===== src/rtl/instr_fetch_if.sv =====
// Instruction-memory fetch port: the request side drives req/addr, and the memory
// answers with ready and rdata in the same cycle.
interface instr_fetch_if #(
  parameter int ADDR_W = 64
);
  logic              req;
  logic [ADDR_W-1:0] addr;
  logic              ready;
  logic [31:0]       rdata;

  modport master (output req, output addr, input ready, input rdata);
  modport slave  (input req, input addr, output ready, output rdata);
endinterface


===== src/rtl/instr_fetch.sv =====
// LEGv8 instruction-fetch stage: owns the PC, fetches over a ready handshake,
// buffers one word while decode stalls, and flushes on branch redirects.
module instr_fetch #(
  parameter int                ADDR_W   = 64,
  parameter logic [ADDR_W-1:0] RESET_PC = '0
) (
  input  logic              clk,
  input  logic              rst_n,
  instr_fetch_if.master     imem,
  input  logic              stall,
  input  logic              branch_taken,
  input  logic [ADDR_W-1:0] branch_target,
  output logic              if_id_valid,
  output logic [ADDR_W-1:0] if_id_pc,
  output logic [31:0]       if_id_instr,
  output logic [10:0]       if_id_opcode
);

  typedef enum logic {
    FETCH = 1'b0,
    HOLD  = 1'b1
  } state_t;

  state_t            state_q, state_d;
  logic [ADDR_W-1:0] pc_q, pc_d;
  logic              valid_q, valid_d;
  logic [ADDR_W-1:0] ifpc_q, ifpc_d;
  logic [31:0]       instr_q, instr_d;
  logic [ADDR_W-1:0] skid_pc_q, skid_pc_d;
  logic [31:0]       skid_instr_q, skid_instr_d;

  logic              fire;
  logic [ADDR_W-1:0] pc_plus4;
  logic [ADDR_W-1:0] target_aligned;

  assign imem.req       = (state_q == FETCH);
  assign imem.addr      = pc_q;
  assign fire           = imem.req && imem.ready;
  assign pc_plus4       = pc_q + ADDR_W'(4);
  assign target_aligned = branch_target & ~ADDR_W'(3);

  always_ff @(posedge clk or negedge rst_n) begin
    if (!rst_n) begin
      state_q      <= FETCH;
      pc_q         <= RESET_PC;
      valid_q      <= 1'b0;
      ifpc_q       <= '0;
      instr_q      <= '0;
      skid_pc_q    <= '0;
      skid_instr_q <= '0;
    end else begin
      state_q      <= state_d;
      pc_q         <= pc_d;
      valid_q      <= valid_d;
      ifpc_q       <= ifpc_d;
      instr_q      <= instr_d;
      skid_pc_q    <= skid_pc_d;
      skid_instr_q <= skid_instr_d;
    end
  end

  // A redirect wins over everything, including a stall and a same-cycle fetch return.
  always_comb begin
    state_d      = state_q;
    pc_d         = pc_q;
    valid_d      = valid_q;
    ifpc_d       = ifpc_q;
    instr_d      = instr_q;
    skid_pc_d    = skid_pc_q;
    skid_instr_d = skid_instr_q;

    if (branch_taken) begin
      state_d      = FETCH;
      pc_d         = target_aligned;
      valid_d      = 1'b0;
      skid_pc_d    = '0;
      skid_instr_d = '0;
    end else begin
      case (state_q)
        FETCH: begin
          if (fire) begin
            pc_d = pc_plus4;
            if (stall) begin
              skid_pc_d    = pc_q;
              skid_instr_d = imem.rdata;
              state_d      = HOLD;
            end else begin
              valid_d = 1'b1;
              ifpc_d  = pc_q;
              instr_d = imem.rdata;
            end
          end else if (!stall) begin
            valid_d = 1'b0;
          end
        end
        HOLD: begin
          if (!stall) begin
            valid_d = 1'b1;
            ifpc_d  = skid_pc_q;
            instr_d = skid_instr_q;
            state_d = FETCH;
          end
        end
        default: begin
          state_d = FETCH;
        end
      endcase
    end
  end

  assign if_id_valid  = valid_q;
  assign if_id_pc     = ifpc_q;
  assign if_id_instr  = instr_q;
  assign if_id_opcode = instr_q[31:21];

endmodule


===== src/flat_wrapper.sv =====
// flat-port wrapper written by rule: the top's interface ports become plain ports
module instr_fetch_flat 
#(
  parameter int                ADDR_W   = 64,
  parameter logic [ADDR_W-1:0] RESET_PC = '0
)
  (clk, rst_n, stall, branch_taken, branch_target, if_id_valid, if_id_pc, if_id_instr, if_id_opcode, imem_req, imem_addr, imem_ready, imem_rdata);
  instr_fetch_if #(.ADDR_W(ADDR_W)) imem_i ();
  input  logic clk;
  input  logic rst_n;
  input  logic stall;
  input  logic branch_taken;
  input  logic [ADDR_W-1:0] branch_target;
  output logic if_id_valid;
  output logic [ADDR_W-1:0] if_id_pc;
  output logic [31:0] if_id_instr;
  output logic [10:0] if_id_opcode;
  output wire logic [$bits(imem_i.req)-1:0] imem_req;
  output wire logic [$bits(imem_i.addr)-1:0] imem_addr;
  input wire logic [$bits(imem_i.ready)-1:0] imem_ready;
  input wire logic [$bits(imem_i.rdata)-1:0] imem_rdata;
  assign imem_req = imem_i.req;
  assign imem_addr = imem_i.addr;
  assign imem_i.ready = imem_ready;
  assign imem_i.rdata = imem_rdata;
  instr_fetch #(.ADDR_W(ADDR_W), .RESET_PC(RESET_PC)) u_core (.clk(clk), .rst_n(rst_n), .imem(imem_i), .stall(stall), .branch_taken(branch_taken), .branch_target(branch_target), .if_id_valid(if_id_valid), .if_id_pc(if_id_pc), .if_id_instr(if_id_instr), .if_id_opcode(if_id_opcode));
endmodule

===== config.mk =====
export PLATFORM = ihp-sg13g2
export DESIGN_NAME = instr_fetch_flat
export DESIGN_NICKNAME = d
export VERILOG_FILES = /design/src/rtl/instr_fetch_if.sv /design/src/rtl/instr_fetch.sv /design/src/flat_wrapper.sv
export SDC_FILE = /design/constraint.sdc
export NUM_CORES = 1
export LEC_CHECK = 0
export ABC_AREA = 1
export BUFFER_PORTS_ARGS = -buffer_cell sg13g2_buf_2
export CAP_MARGIN = 20
export CORE_ASPECT_RATIO = 2
export CORE_MARGIN = 20
export CORE_UTILIZATION = 50
export CTS_CLUSTER_SIZE = 4
export DETAILED_ROUTE_END_ITERATION = 10
export PLACE_DENSITY = 0.75
export REMOVE_ABC_BUFFERS = 1
export SETUP_SLACK_MARGIN = 0.05
export SYNTH_ARGS = -nofsm -noshare
export SYNTH_HDL_FRONTEND = slang
export SYNTH_SLANG_ARGS = --single-unit

===== constraint.sdc =====
create_clock -name clk -period 4 [get_ports clk]
set_input_delay 0.2 -clock clk [delete_from_list [all_inputs] [get_ports clk]]
set_output_delay 0.2 -clock clk [all_outputs]
set_load 0.02 [all_outputs]

After elaboration in Yosys (flattened, before gate mapping):

Index checks and enable logic that the tools add are counted.

* flip-flop bits (word level): 258
* latch bits: 0
* RAM bits: 0
* ROM bits: 0
* input port bits: 101
* word-level logic and storage cells: 49
* memories kept: 0

* add/sub/neg operators: 1
* multipliers: 0
* div/mod/pow operators: 0
* magnitude comparators: 0
* equal/unequal tests: 5
* shift operators: 0
* muxes and demuxes: 28
* bitwise operators: 2
* reductions and logical operators: 6

Operator list (number)
* 64-bit 2-to-1 mux: 10
* 32-bit 2-to-1 mux: 7
* 64-bit case mux with 2 select lines: 1
* 64-bit by 3-bit adder with 64-bit output, second input constant: 1
* 32-bit case mux with 2 select lines: 1
* 2-bit inequality test, second input constant: 4
* 1-bit 2-to-1 mux: 7
* 4-bit inequality test, second input constant: 1
* 1-bit case mux with 2 select lines: 2
* 4-bit AND reduction: 1
* 2-bit nonzero test: 2
* 3-bit AND reduction: 1
* 1-bit NOT: 2
* 2-bit AND reduction: 1
* 1-bit logical AND: 1

Longest topological paths before layout:

Gate-level depths: netlist of run 1.

* word-level depth: 5
* depth in mapped cells: 19
* mapped depth without buffers: 18

Least setup slack after synthesis of run 1:

OpenSTA, ideal clock, no wires.

* path type: flip-flop to flip-flop
* from: register u_core.pc_q[2], in the netlist u_core.imem.addr[2]
* to: register u_core.pc_q[58], in the netlist u_core.imem.addr[58]
* setup time: 0.120 ns
* arrival: 2.172 ns
* setup slack: 1.708 ns
* cell stages (with the launch flop): 20
* buffers on the path: 2
* clock period less this slack: 2.292 ns
* path through: dfrbpq_1 > buf_8 > nand2_1 > nor3_2 > nand4_1 > nor3_1 > nand4_1 > nor3_2 > nand4_1 > nor3_2 > nand3_1 > nor3_1 > nand3_1 > buf_2 > nor2b_1 > nand2_1 > nand2_1 > nand3_1 > nand2_1 > nand2_1

* longest elaborated chain between the ends: 4

Ends and longest elaborated chain
* start: declaration: line instr_fetch.sv:25 `logic [ADDR_W-1:0] pc_q, pc_d;`
* start signal: assignment: line instr_fetch.sv:53 `pc_q <= pc_d;`
* 64-bit by 3-bit adder with 64-bit output: line instr_fetch.sv:39 `assign pc_plus4 = pc_q + ADDR_W'(4);`
* 64-bit 2-to-1 mux: line instr_fetch.sv:81 `if (fire) begin`
* 64-bit 2-to-1 mux: line instr_fetch.sv:79 `case (state_q)`
* 64-bit 2-to-1 mux: line instr_fetch.sv:72 `if (branch_taken) begin`

No other way between the ends. The select of a mux whose other input is x is not followed.
A chain may end at the register's enable or synchronous reset.

Final worst setup path of run 1:

* from: register u_core.pc_q[3], in the netlist u_core.imem.addr[3]
* to: register u_core.pc_q[59], in the netlist u_core.imem.addr[59]

Same word-level chain as after synthesis.

==> results.sh, run 1 <==
export IMPL_fillers=2206
export IMPL_fin_ws_ns=0.878
export IMPL_critPathRequiredTime_ns=4.18
export IMPL_maxCapViolCount=0
export IMPL_cts_root_buf="buf_16"
export IMPL_port_buffers=269
export IMPL_startpoint_type="flop"
export IMPL_final_cell_mix="buf_2, dfrbpq_1, nand2_1"
export IMPL_fin_cells=1883
export IMPL_syn_avg_cell_area_sq_um=15.7
export IMPL_regArea_sq_um=12400
export IMPL_dp_slack_ns=0.921
export IMPL_highest_layer="Metal5"
export IMPL_critPathMaxFanout=8
export IMPL_crit_chain="nand3_1 -> nor3_2 -> nand4_1 -> nor3_2 -> nand4_1 -> nor3_2 -> nand3_1 -> nor3_2 -> nand4_1 -> nor3_2 -> nand3_1 -> nor2_1 -> nand3_1 -> a22oi_1"
export IMPL_netlist_area_leader_share_pct=53.5
export IMPL_period_minus_slack_ns=3.12
export IMPL_cts_sinks=254
export IMPL_drt_drc_violations_left=0
export IMPL_finish_utilization_pct=65.4
export IMPL_rrSetupSlack_ns=0.88
export IMPL_dieArea_sq_um=66400
export IMPL_drive_gt1_share_pct=19.4
export IMPL_ys_seq_area_share_pct=53.5
export IMPL_crit_path_end_kind="flop"
export IMPL_whs_path_depth=3
export IMPL_grt_pass1_vias=11700
export IMPL_metal2Wirelength_microns=29700
export IMPL_yosys_area_top_type="dfrbpq_1"
export IMPL_start_util_pct=51.2
export IMPL_synthCells=1478
export IMPL_max_stage_delay_ns=0.35
export IMPL_status="finished with violations"
export IMPL_cts_setup_buffers=0
export IMPL_fmax_mhz=320
export IMPL_slew_violations=0
export IMPL_final_common_cell="buf_2"
export IMPL_coreArea_sq_um=45400
export IMPL_dr_pass1_iters=4
export IMPL_grt_max_degree=17
export IMPL_clock_skew_ns=0.0127
export IMPL_via_per_inst=6.21
export IMPL_grt_pass1_wl_microns=84300
export IMPL_vias=11700
export IMPL_synthTopCellsByArea="dfrbpq_1, nand2_1, o21ai_1"
export IMPL_chipWidth_microns=192
export IMPL_placed_area_sq_um=26000
export IMPL_die_y_microns=345
export IMPL_r2r_start="u_core.imem.addr[3]$_DFFE_PN0P_"
export IMPL_postRouteAntennaNets=0
export IMPL_grt_ovfl_total=0
export IMPL_syn2layout_area_growth_pct=27.8
export IMPL_wl_microns=55800
export IMPL_grtUsageTotal_pct=11.2
export IMPL_clock_latency_ns=0.31
export IMPL_maxSlewHeadroom_pct=80.5
export IMPL_fin_nets=1985
export IMPL_pin_count=274
export IMPL_hp_class="in2reg"
export IMPL_tritoncts="built"
export IMPL_fin_total_pwr_mw=9.14
export IMPL_whs_endpoint="u_core.skid_instr_q[9]$_DFFE_PN0P_"
export IMPL_r2r_worst_path_cells=14
export IMPL_cpMostUsedCell="nor3_2"
export IMPL_multi_input_area_sq_um=9000
export IMPL_finalHoldViolCount=0
export IMPL_gp_congestion=0.541
export IMPL_yosysWarnings=1
export IMPL_worst_hold_slack_ns=0.0609
export IMPL_violations="max-fanout violations"
export IMPL_wl_metal4_microns=1970
export IMPL_synth_cell_types=27
export IMPL_wl_per_cell_microns=29.6
export IMPL_holdBufCountCts=0
export IMPL_well_tap_count=0
export IMPL_drtIter0Drc=717
export IMPL_grt_antenna_before_repair=0
export IMPL_cts_buffers=81
export IMPL_clockBufferDepth=3
export IMPL_worst_slew_pin_slew_ns=0.488
export IMPL_rsz0062_at_grt="false"
export IMPL_setup_violations=0
export IMPL_hpwl_microns=42700
export IMPL_ys_seq_elements=254
export IMPL_cts_htree_levels=4
export IMPL_wl_metal3_microns=24100
export IMPL_place_inst=1801
export IMPL_power_density_nw_per_um2=307
export IMPL_reg2reg_to="u_core.imem.addr[59]$_DFFE_PN0P_"
export IMPL_syn_area_sq_um=23200
export IMPL_setup_worst_path_class="reg2reg"
export IMPL_final_area_sq_um=29700
export IMPL_p_leak_nw=1210
export IMPL_hp_start="imem_rdata[9]"
export IMPL_diodes=0
export IMPL_slowest_stage="nand4_1"
export IMPL_num_rows=79
export IMPL_clkSlewWorstSetupHoldPaths_ns=0.02
export IMPL_cts_resized=0
export IMPL_drv_fanout=1
export IMPL_peakVddDrop_uv=9840
export IMPL_fin_tns_setup_ns=0
export IMPL_fin_crit_sh_pct=78.0
export IMPL_arrival_ns=3.30
==> kinds of logic (layout without fill, tap and decap cells) <==
kind of cell              after synthesis  in the layout  share of synthesized area, %
buffers and inverters                 286            690                          7.72
muxes                                  80             80                          6.24
xor gates and xnor gates                8              8                         0.500
and+or+nand+nor                       518            518                          17.9
AOI/OAI and AO/OA                     331            331                          14.1
DFF                                   254            254                          53.5
other                                   1              2                        0.0312
==> report_power, final <==
part | switching [mW] | internal (mW)
registers | 0.173 | 3.91
logic | 0.640 | 0.428
clock network | 1.06 | 2.93
total | 1.87 | 7.27
==> layer usage <==
layer   vias up  GRT usage (%)
Metal3      317           16.6
Metal2     5462           29.2
Metal5        -              0
Metal4        3          0.287
Metal1     5913              -
==> state kept, by name (all words and copies together) (netlist names) <==
signal               count
u_core.if_id_instr      32
u_core.if_id_pc         63
u_core.state_q           1
u_core.imem.addr        62
u_core.if_id_valid       1
u_core.skid_instr_q     32
u_core.skid_pc_q        63
==> worst max-delay path by stage <==
stage	from	endpoint	cells past startpoint
2_1_floorplan	u_core.state_q$_DFF_PN0_	u_core.if_id_pc[10]$_DFFE_PN0P_	3
3_3_place_gp	u_core.imem.addr[2]$_DFFE_PN0P_	u_core.imem.addr[58]$_DFFE_PN0P_	17
3_5_place_dp	u_core.imem.addr[3]$_DFFE_PN0P_	u_core.imem.addr[53]$_DFFE_PN0P_	14
4_1_cts	u_core.imem.addr[3]$_DFFE_PN0P_	u_core.imem.addr[59]$_DFFE_PN0P_	14
5_1_grt	u_core.imem.addr[2]$_DFFE_PN0P_	u_core.imem.addr[58]$_DFFE_PN0P_	17
6_report	u_core.imem.addr[3]$_DFFE_PN0P_	u_core.imem.addr[59]$_DFFE_PN0P_	14
==> Yosys cell counts, drive strengths merged <==
cell type,count
nand2,211
nor4,5
o21ai,168
nor2b,7
buf,108
a22oi,19
nor3,48
a221oi,16
nand3b,2
and3,2
a21o,41
dfrbpq,254
nand3,62
xnor2,8
mux2,80
nand4,14
inv,178
a21oi,87
nor2,160
tielo,1
nand2b,7
==> critical path, delay by kind of cell, from the launching register on <==
| kind | cells | cell delay [ns] |
|---|---|---|
| and+or+nand+nor | 13 | 2.64 |
| DFF | 1 | 0.24 |
| AOI/OAI and AO/OA | 1 | 0.10 |
==> final cells by class <==
cell class / count / share of cell area [%]
Sequential cell: 254 / 41.9
Multi-Input combinational cell: 937 / 30.3
Clock buffer: 81 / 12.4
Timing Repair Buffer: 430 / 12.1
Inverter: 178 / 3.26
Tie cell: 2 / 0.0488
Clock inverter: 1 / 0.0244
(Power assumes the default switching activity.)
==> run 2, diff against run 1 <==
Settings changed: ABC_AREA 1 to 0, PLACE_DENSITY 0.75 to 0.78.
Clock period 4 ns to 2.6 ns, I/O delays scaled along.
==> run 2 against run 1 <==
  * Clock skew decreased by 0.0046 ns
  * Largest cell class unchanged
  * The run still ends with max-fanout violations unresolved
  * Synthesized cell count is 12% lower
  * Critical path type unchanged
  * Flip-flop and latch count stayed put
==> results.sh, run 2 <==
export IMPL_clock_latency_ns=0.31
export IMPL_synth_commonest_cells="dfrbpq_1, a21oi_1, buf_1"
export IMPL_synth_most_common_cell="dfrbpq_1"
export IMPL_startpoint="u_core.imem.addr[2]$_DFFE_PN0P_"
export IMPL_peakVddDrop_uv=8130
export IMPL_grt_max_degree=17
export IMPL_reg2reg_to="u_core.imem.addr[57]$_DFFE_PN0P_"
export IMPL_coreArea_sq_um=43000
export IMPL_cts_root_buf="buf_16"
export IMPL_cts_buffers=81
export IMPL_drt_drc_violations_left=0
export IMPL_power_density_nw_per_um2=452
export IMPL_final_cell_mix="buf_2, dfrbpq_1, a21oi_1"
export IMPL_grt_pass1_vias=10900
export IMPL_hp_class="in2reg"
export IMPL_gp_congestion=0.584
export IMPL_drive_gt1_share_pct=21.5
export IMPL_worst_hold_slack_ns=0.0293
export IMPL_clock_skew_ns=0.00808
export IMPL_setup_violations=0
export IMPL_period_minus_slack_ns=1.96
export IMPL_r2r_start="u_core.imem.addr[2]$_DFFE_PN0P_"
export IMPL_rrSetupSlack_ns=0.64
export IMPL_grt_pass1_wl_microns=80700
export IMPL_worst_slew_pin_slew_ns=0.550
export IMPL_fin_ws_ns=0.637
export IMPL_wl_microns=53300
export IMPL_wl_per_cell_microns=30.0
export IMPL_tritoncts="built"
export IMPL_cts_htree_levels=4
export IMPL_synthCells=1302
export IMPL_place_inst=1614
export IMPL_fin_tns_setup_ns=0
export IMPL_yosysWarnings=1
export IMPL_grt_ovfl_total=0
export IMPL_syn2layout_area_growth_pct=34.8
export IMPL_grtUsageTotal_pct=11.2
export IMPL_cts_sinks=254
export IMPL_final_area_sq_um=29700
export IMPL_p_int_mw=10.8
export IMPL_pwr_share_seq_pct=44.9
export IMPL_rsz0062_at_grt="false"
export IMPL_netlist_area_leader_share_pct=56.5
export IMPL_yosys_area_top_type="dfrbpq_1"
export IMPL_pin_count=274
export IMPL_ys_seq_area_share_pct=56.5
export IMPL_cts_resized=0
export IMPL_p_leak_nw=1110
export IMPL_chipWidth_microns=188
export IMPL_arrival_ns=2.14
export IMPL_syn_area_sq_um=22000
export IMPL_fin_crit_sh_pct=75.5
export IMPL_clockBufferDepth=3
export IMPL_hpwl_microns=37600
export IMPL_finish_utilization_pct=69.0
export IMPL_p_sw_mw=2.60
export IMPL_dr_pass1_iters=5
export IMPL_critPathMaxFanout=8
export IMPL_die_y_microns=337
export IMPL_drtIter0Drc=757
export IMPL_clkSlewWorstSetupHoldPaths_ns=0.02
export IMPL_start_util_pct=51.2
export IMPL_fmax_mhz=509
export IMPL_cts_setup_buffers=0
export IMPL_grt_antenna_before_repair=0
export IMPL_syn_avg_cell_area_sq_um=16.9
export IMPL_fillers=1851
export IMPL_final_common_cell="buf_2"
export IMPL_postRouteAntennaNets=0
export IMPL_well_tap_count=0
export IMPL_synthTopCellsByArea="dfrbpq_1, a21oi_1, and2_1"
export IMPL_vias=11000
export IMPL_slew_violations=0
export IMPL_finalHoldViolCount=0
export IMPL_dieArea_sq_um=63500
export IMPL_fin_cells=1778
export IMPL_r2r_worst_path_cells=9
export IMPL_synth_cell_types=29
export IMPL_diodes=0
export IMPL_via_per_inst=6.17
export IMPL_fin_total_pwr_mw=13.4
export IMPL_startpoint_type="flop"
export IMPL_clockPowerShare_pct=45.5
export IMPL_num_rows=77
export IMPL_port_buffers=269
export IMPL_ys_seq_elements=254
export IMPL_ys_flop_type="dfrbpq_1"
export IMPL_maxSlewHeadroom_pct=78.1
export IMPL_crit_path_end_kind="flop"
export IMPL_setup_worst_path_class="reg2reg"
export IMPL_status="finished with violations"
export IMPL_switching_share_pct=19.3
export IMPL_holdBufCountCts=82
export IMPL_placed_area_sq_um=24700
export IMPL_crit_path_end="u_core.imem.addr[57]$_DFFE_PN0P_"
export IMPL_dp_slack_ns=0.610
export IMPL_maxCapViolCount=0
export IMPL_violations="max-fanout violations"
export IMPL_drv_fanout=1
export IMPL_fin_nets=1880
export IMPL_critPathRequiredTime_ns=2.78
export IMPL_combPwrFrac_pct=9.6
-- run 2: cell families after synthesis --
family,synth area share [%]
and+or+nand+nor,17.3
other,0.0330
buffers and inverters,7.01
DFF,56.5
xor gates and xnor gates,4.09
muxes,0.330
AOI/OAI and AO/OA,14.8
-- run 2: power groups by stage --
stage / Combinational [mW] / Clock, mW / Sequential (mW)
2_1_floorplan: 0.369 / 0 / 6.24
3_3_place_gp: 1.16 / 0 / 6.03
3_5_place_dp: 1.18 / 0 / 6.05
4_1_cts: 1.28 / 6.12 / 6.02
5_1_grt: 1.39 / 6.30 / 6.07
6_report: 1.28 / 6.11 / 6.03
-- run 2: layout make-up --
class | count | area (sq um) | share of cell area (%)
repair buffers | 528 | 5080 | 17.1
clock buffers | 81 | 3670 | 12.4
inverters | 80 | 435 | 1.47
flip-flops and latches | 254 | 12400 | 41.9
tie cells | 2 | 14.5 | 0.0489
clock inverters | 1 | 7.26 | 0.0244
multi-input cells | 832 | 8030 | 27.1
-- run 2: worst min path at each step --
| stage | from | end | slack [ns] | depth (start not counted) |
|---|---|---|---|---|
| 2_1_floorplan | branch_taken | u_core.imem.addr[10]$_DFFE_PN0P_ | 0.21 | 1 |
| 3_3_place_gp | u_core.skid_pc_q[1]$_DFFE_PN0P_ | u_core.skid_pc_q[1]$_DFFE_PN0P_ | 0.26 | 1 |
| 3_5_place_dp | u_core.skid_pc_q[1]$_DFFE_PN0P_ | u_core.skid_pc_q[1]$_DFFE_PN0P_ | 0.27 | 1 |
| 4_1_cts | branch_target[6] | u_core.imem.addr[6]$_DFFE_PN0P_ | 0.00001 | 3 |
| 5_1_grt | branch_target[6] | u_core.imem.addr[6]$_DFFE_PN0P_ | 0.0007 | 3 |
| 6_report | branch_target[9] | u_core.imem.addr[9]$_DFFE_PN0P_ | 0.03 | 3 |
-- run 2: worst max-delay path: stages (launching register included) --
cell	delay (ns)
dfrbpq_1	0.26
nand3_1	0.27
nor3_2	0.20
nand4_1	0.18
buf_1	0.14
buf_1	0.21
buf_1	0.19
nor4_2	0.16
xnor2_1	0.13
o21ai_1	0.08
-- run 2: per-layer routing --
layer | wire length, microns | GRT usage (%) | part of all wire, %
Metal5 | 0 | 0 | 0
Metal4 | 2440 | 0.637 | 4.6
Metal2 | 30600 | 31.8 | 57
Metal3 | 20300 | 14.4 | 38
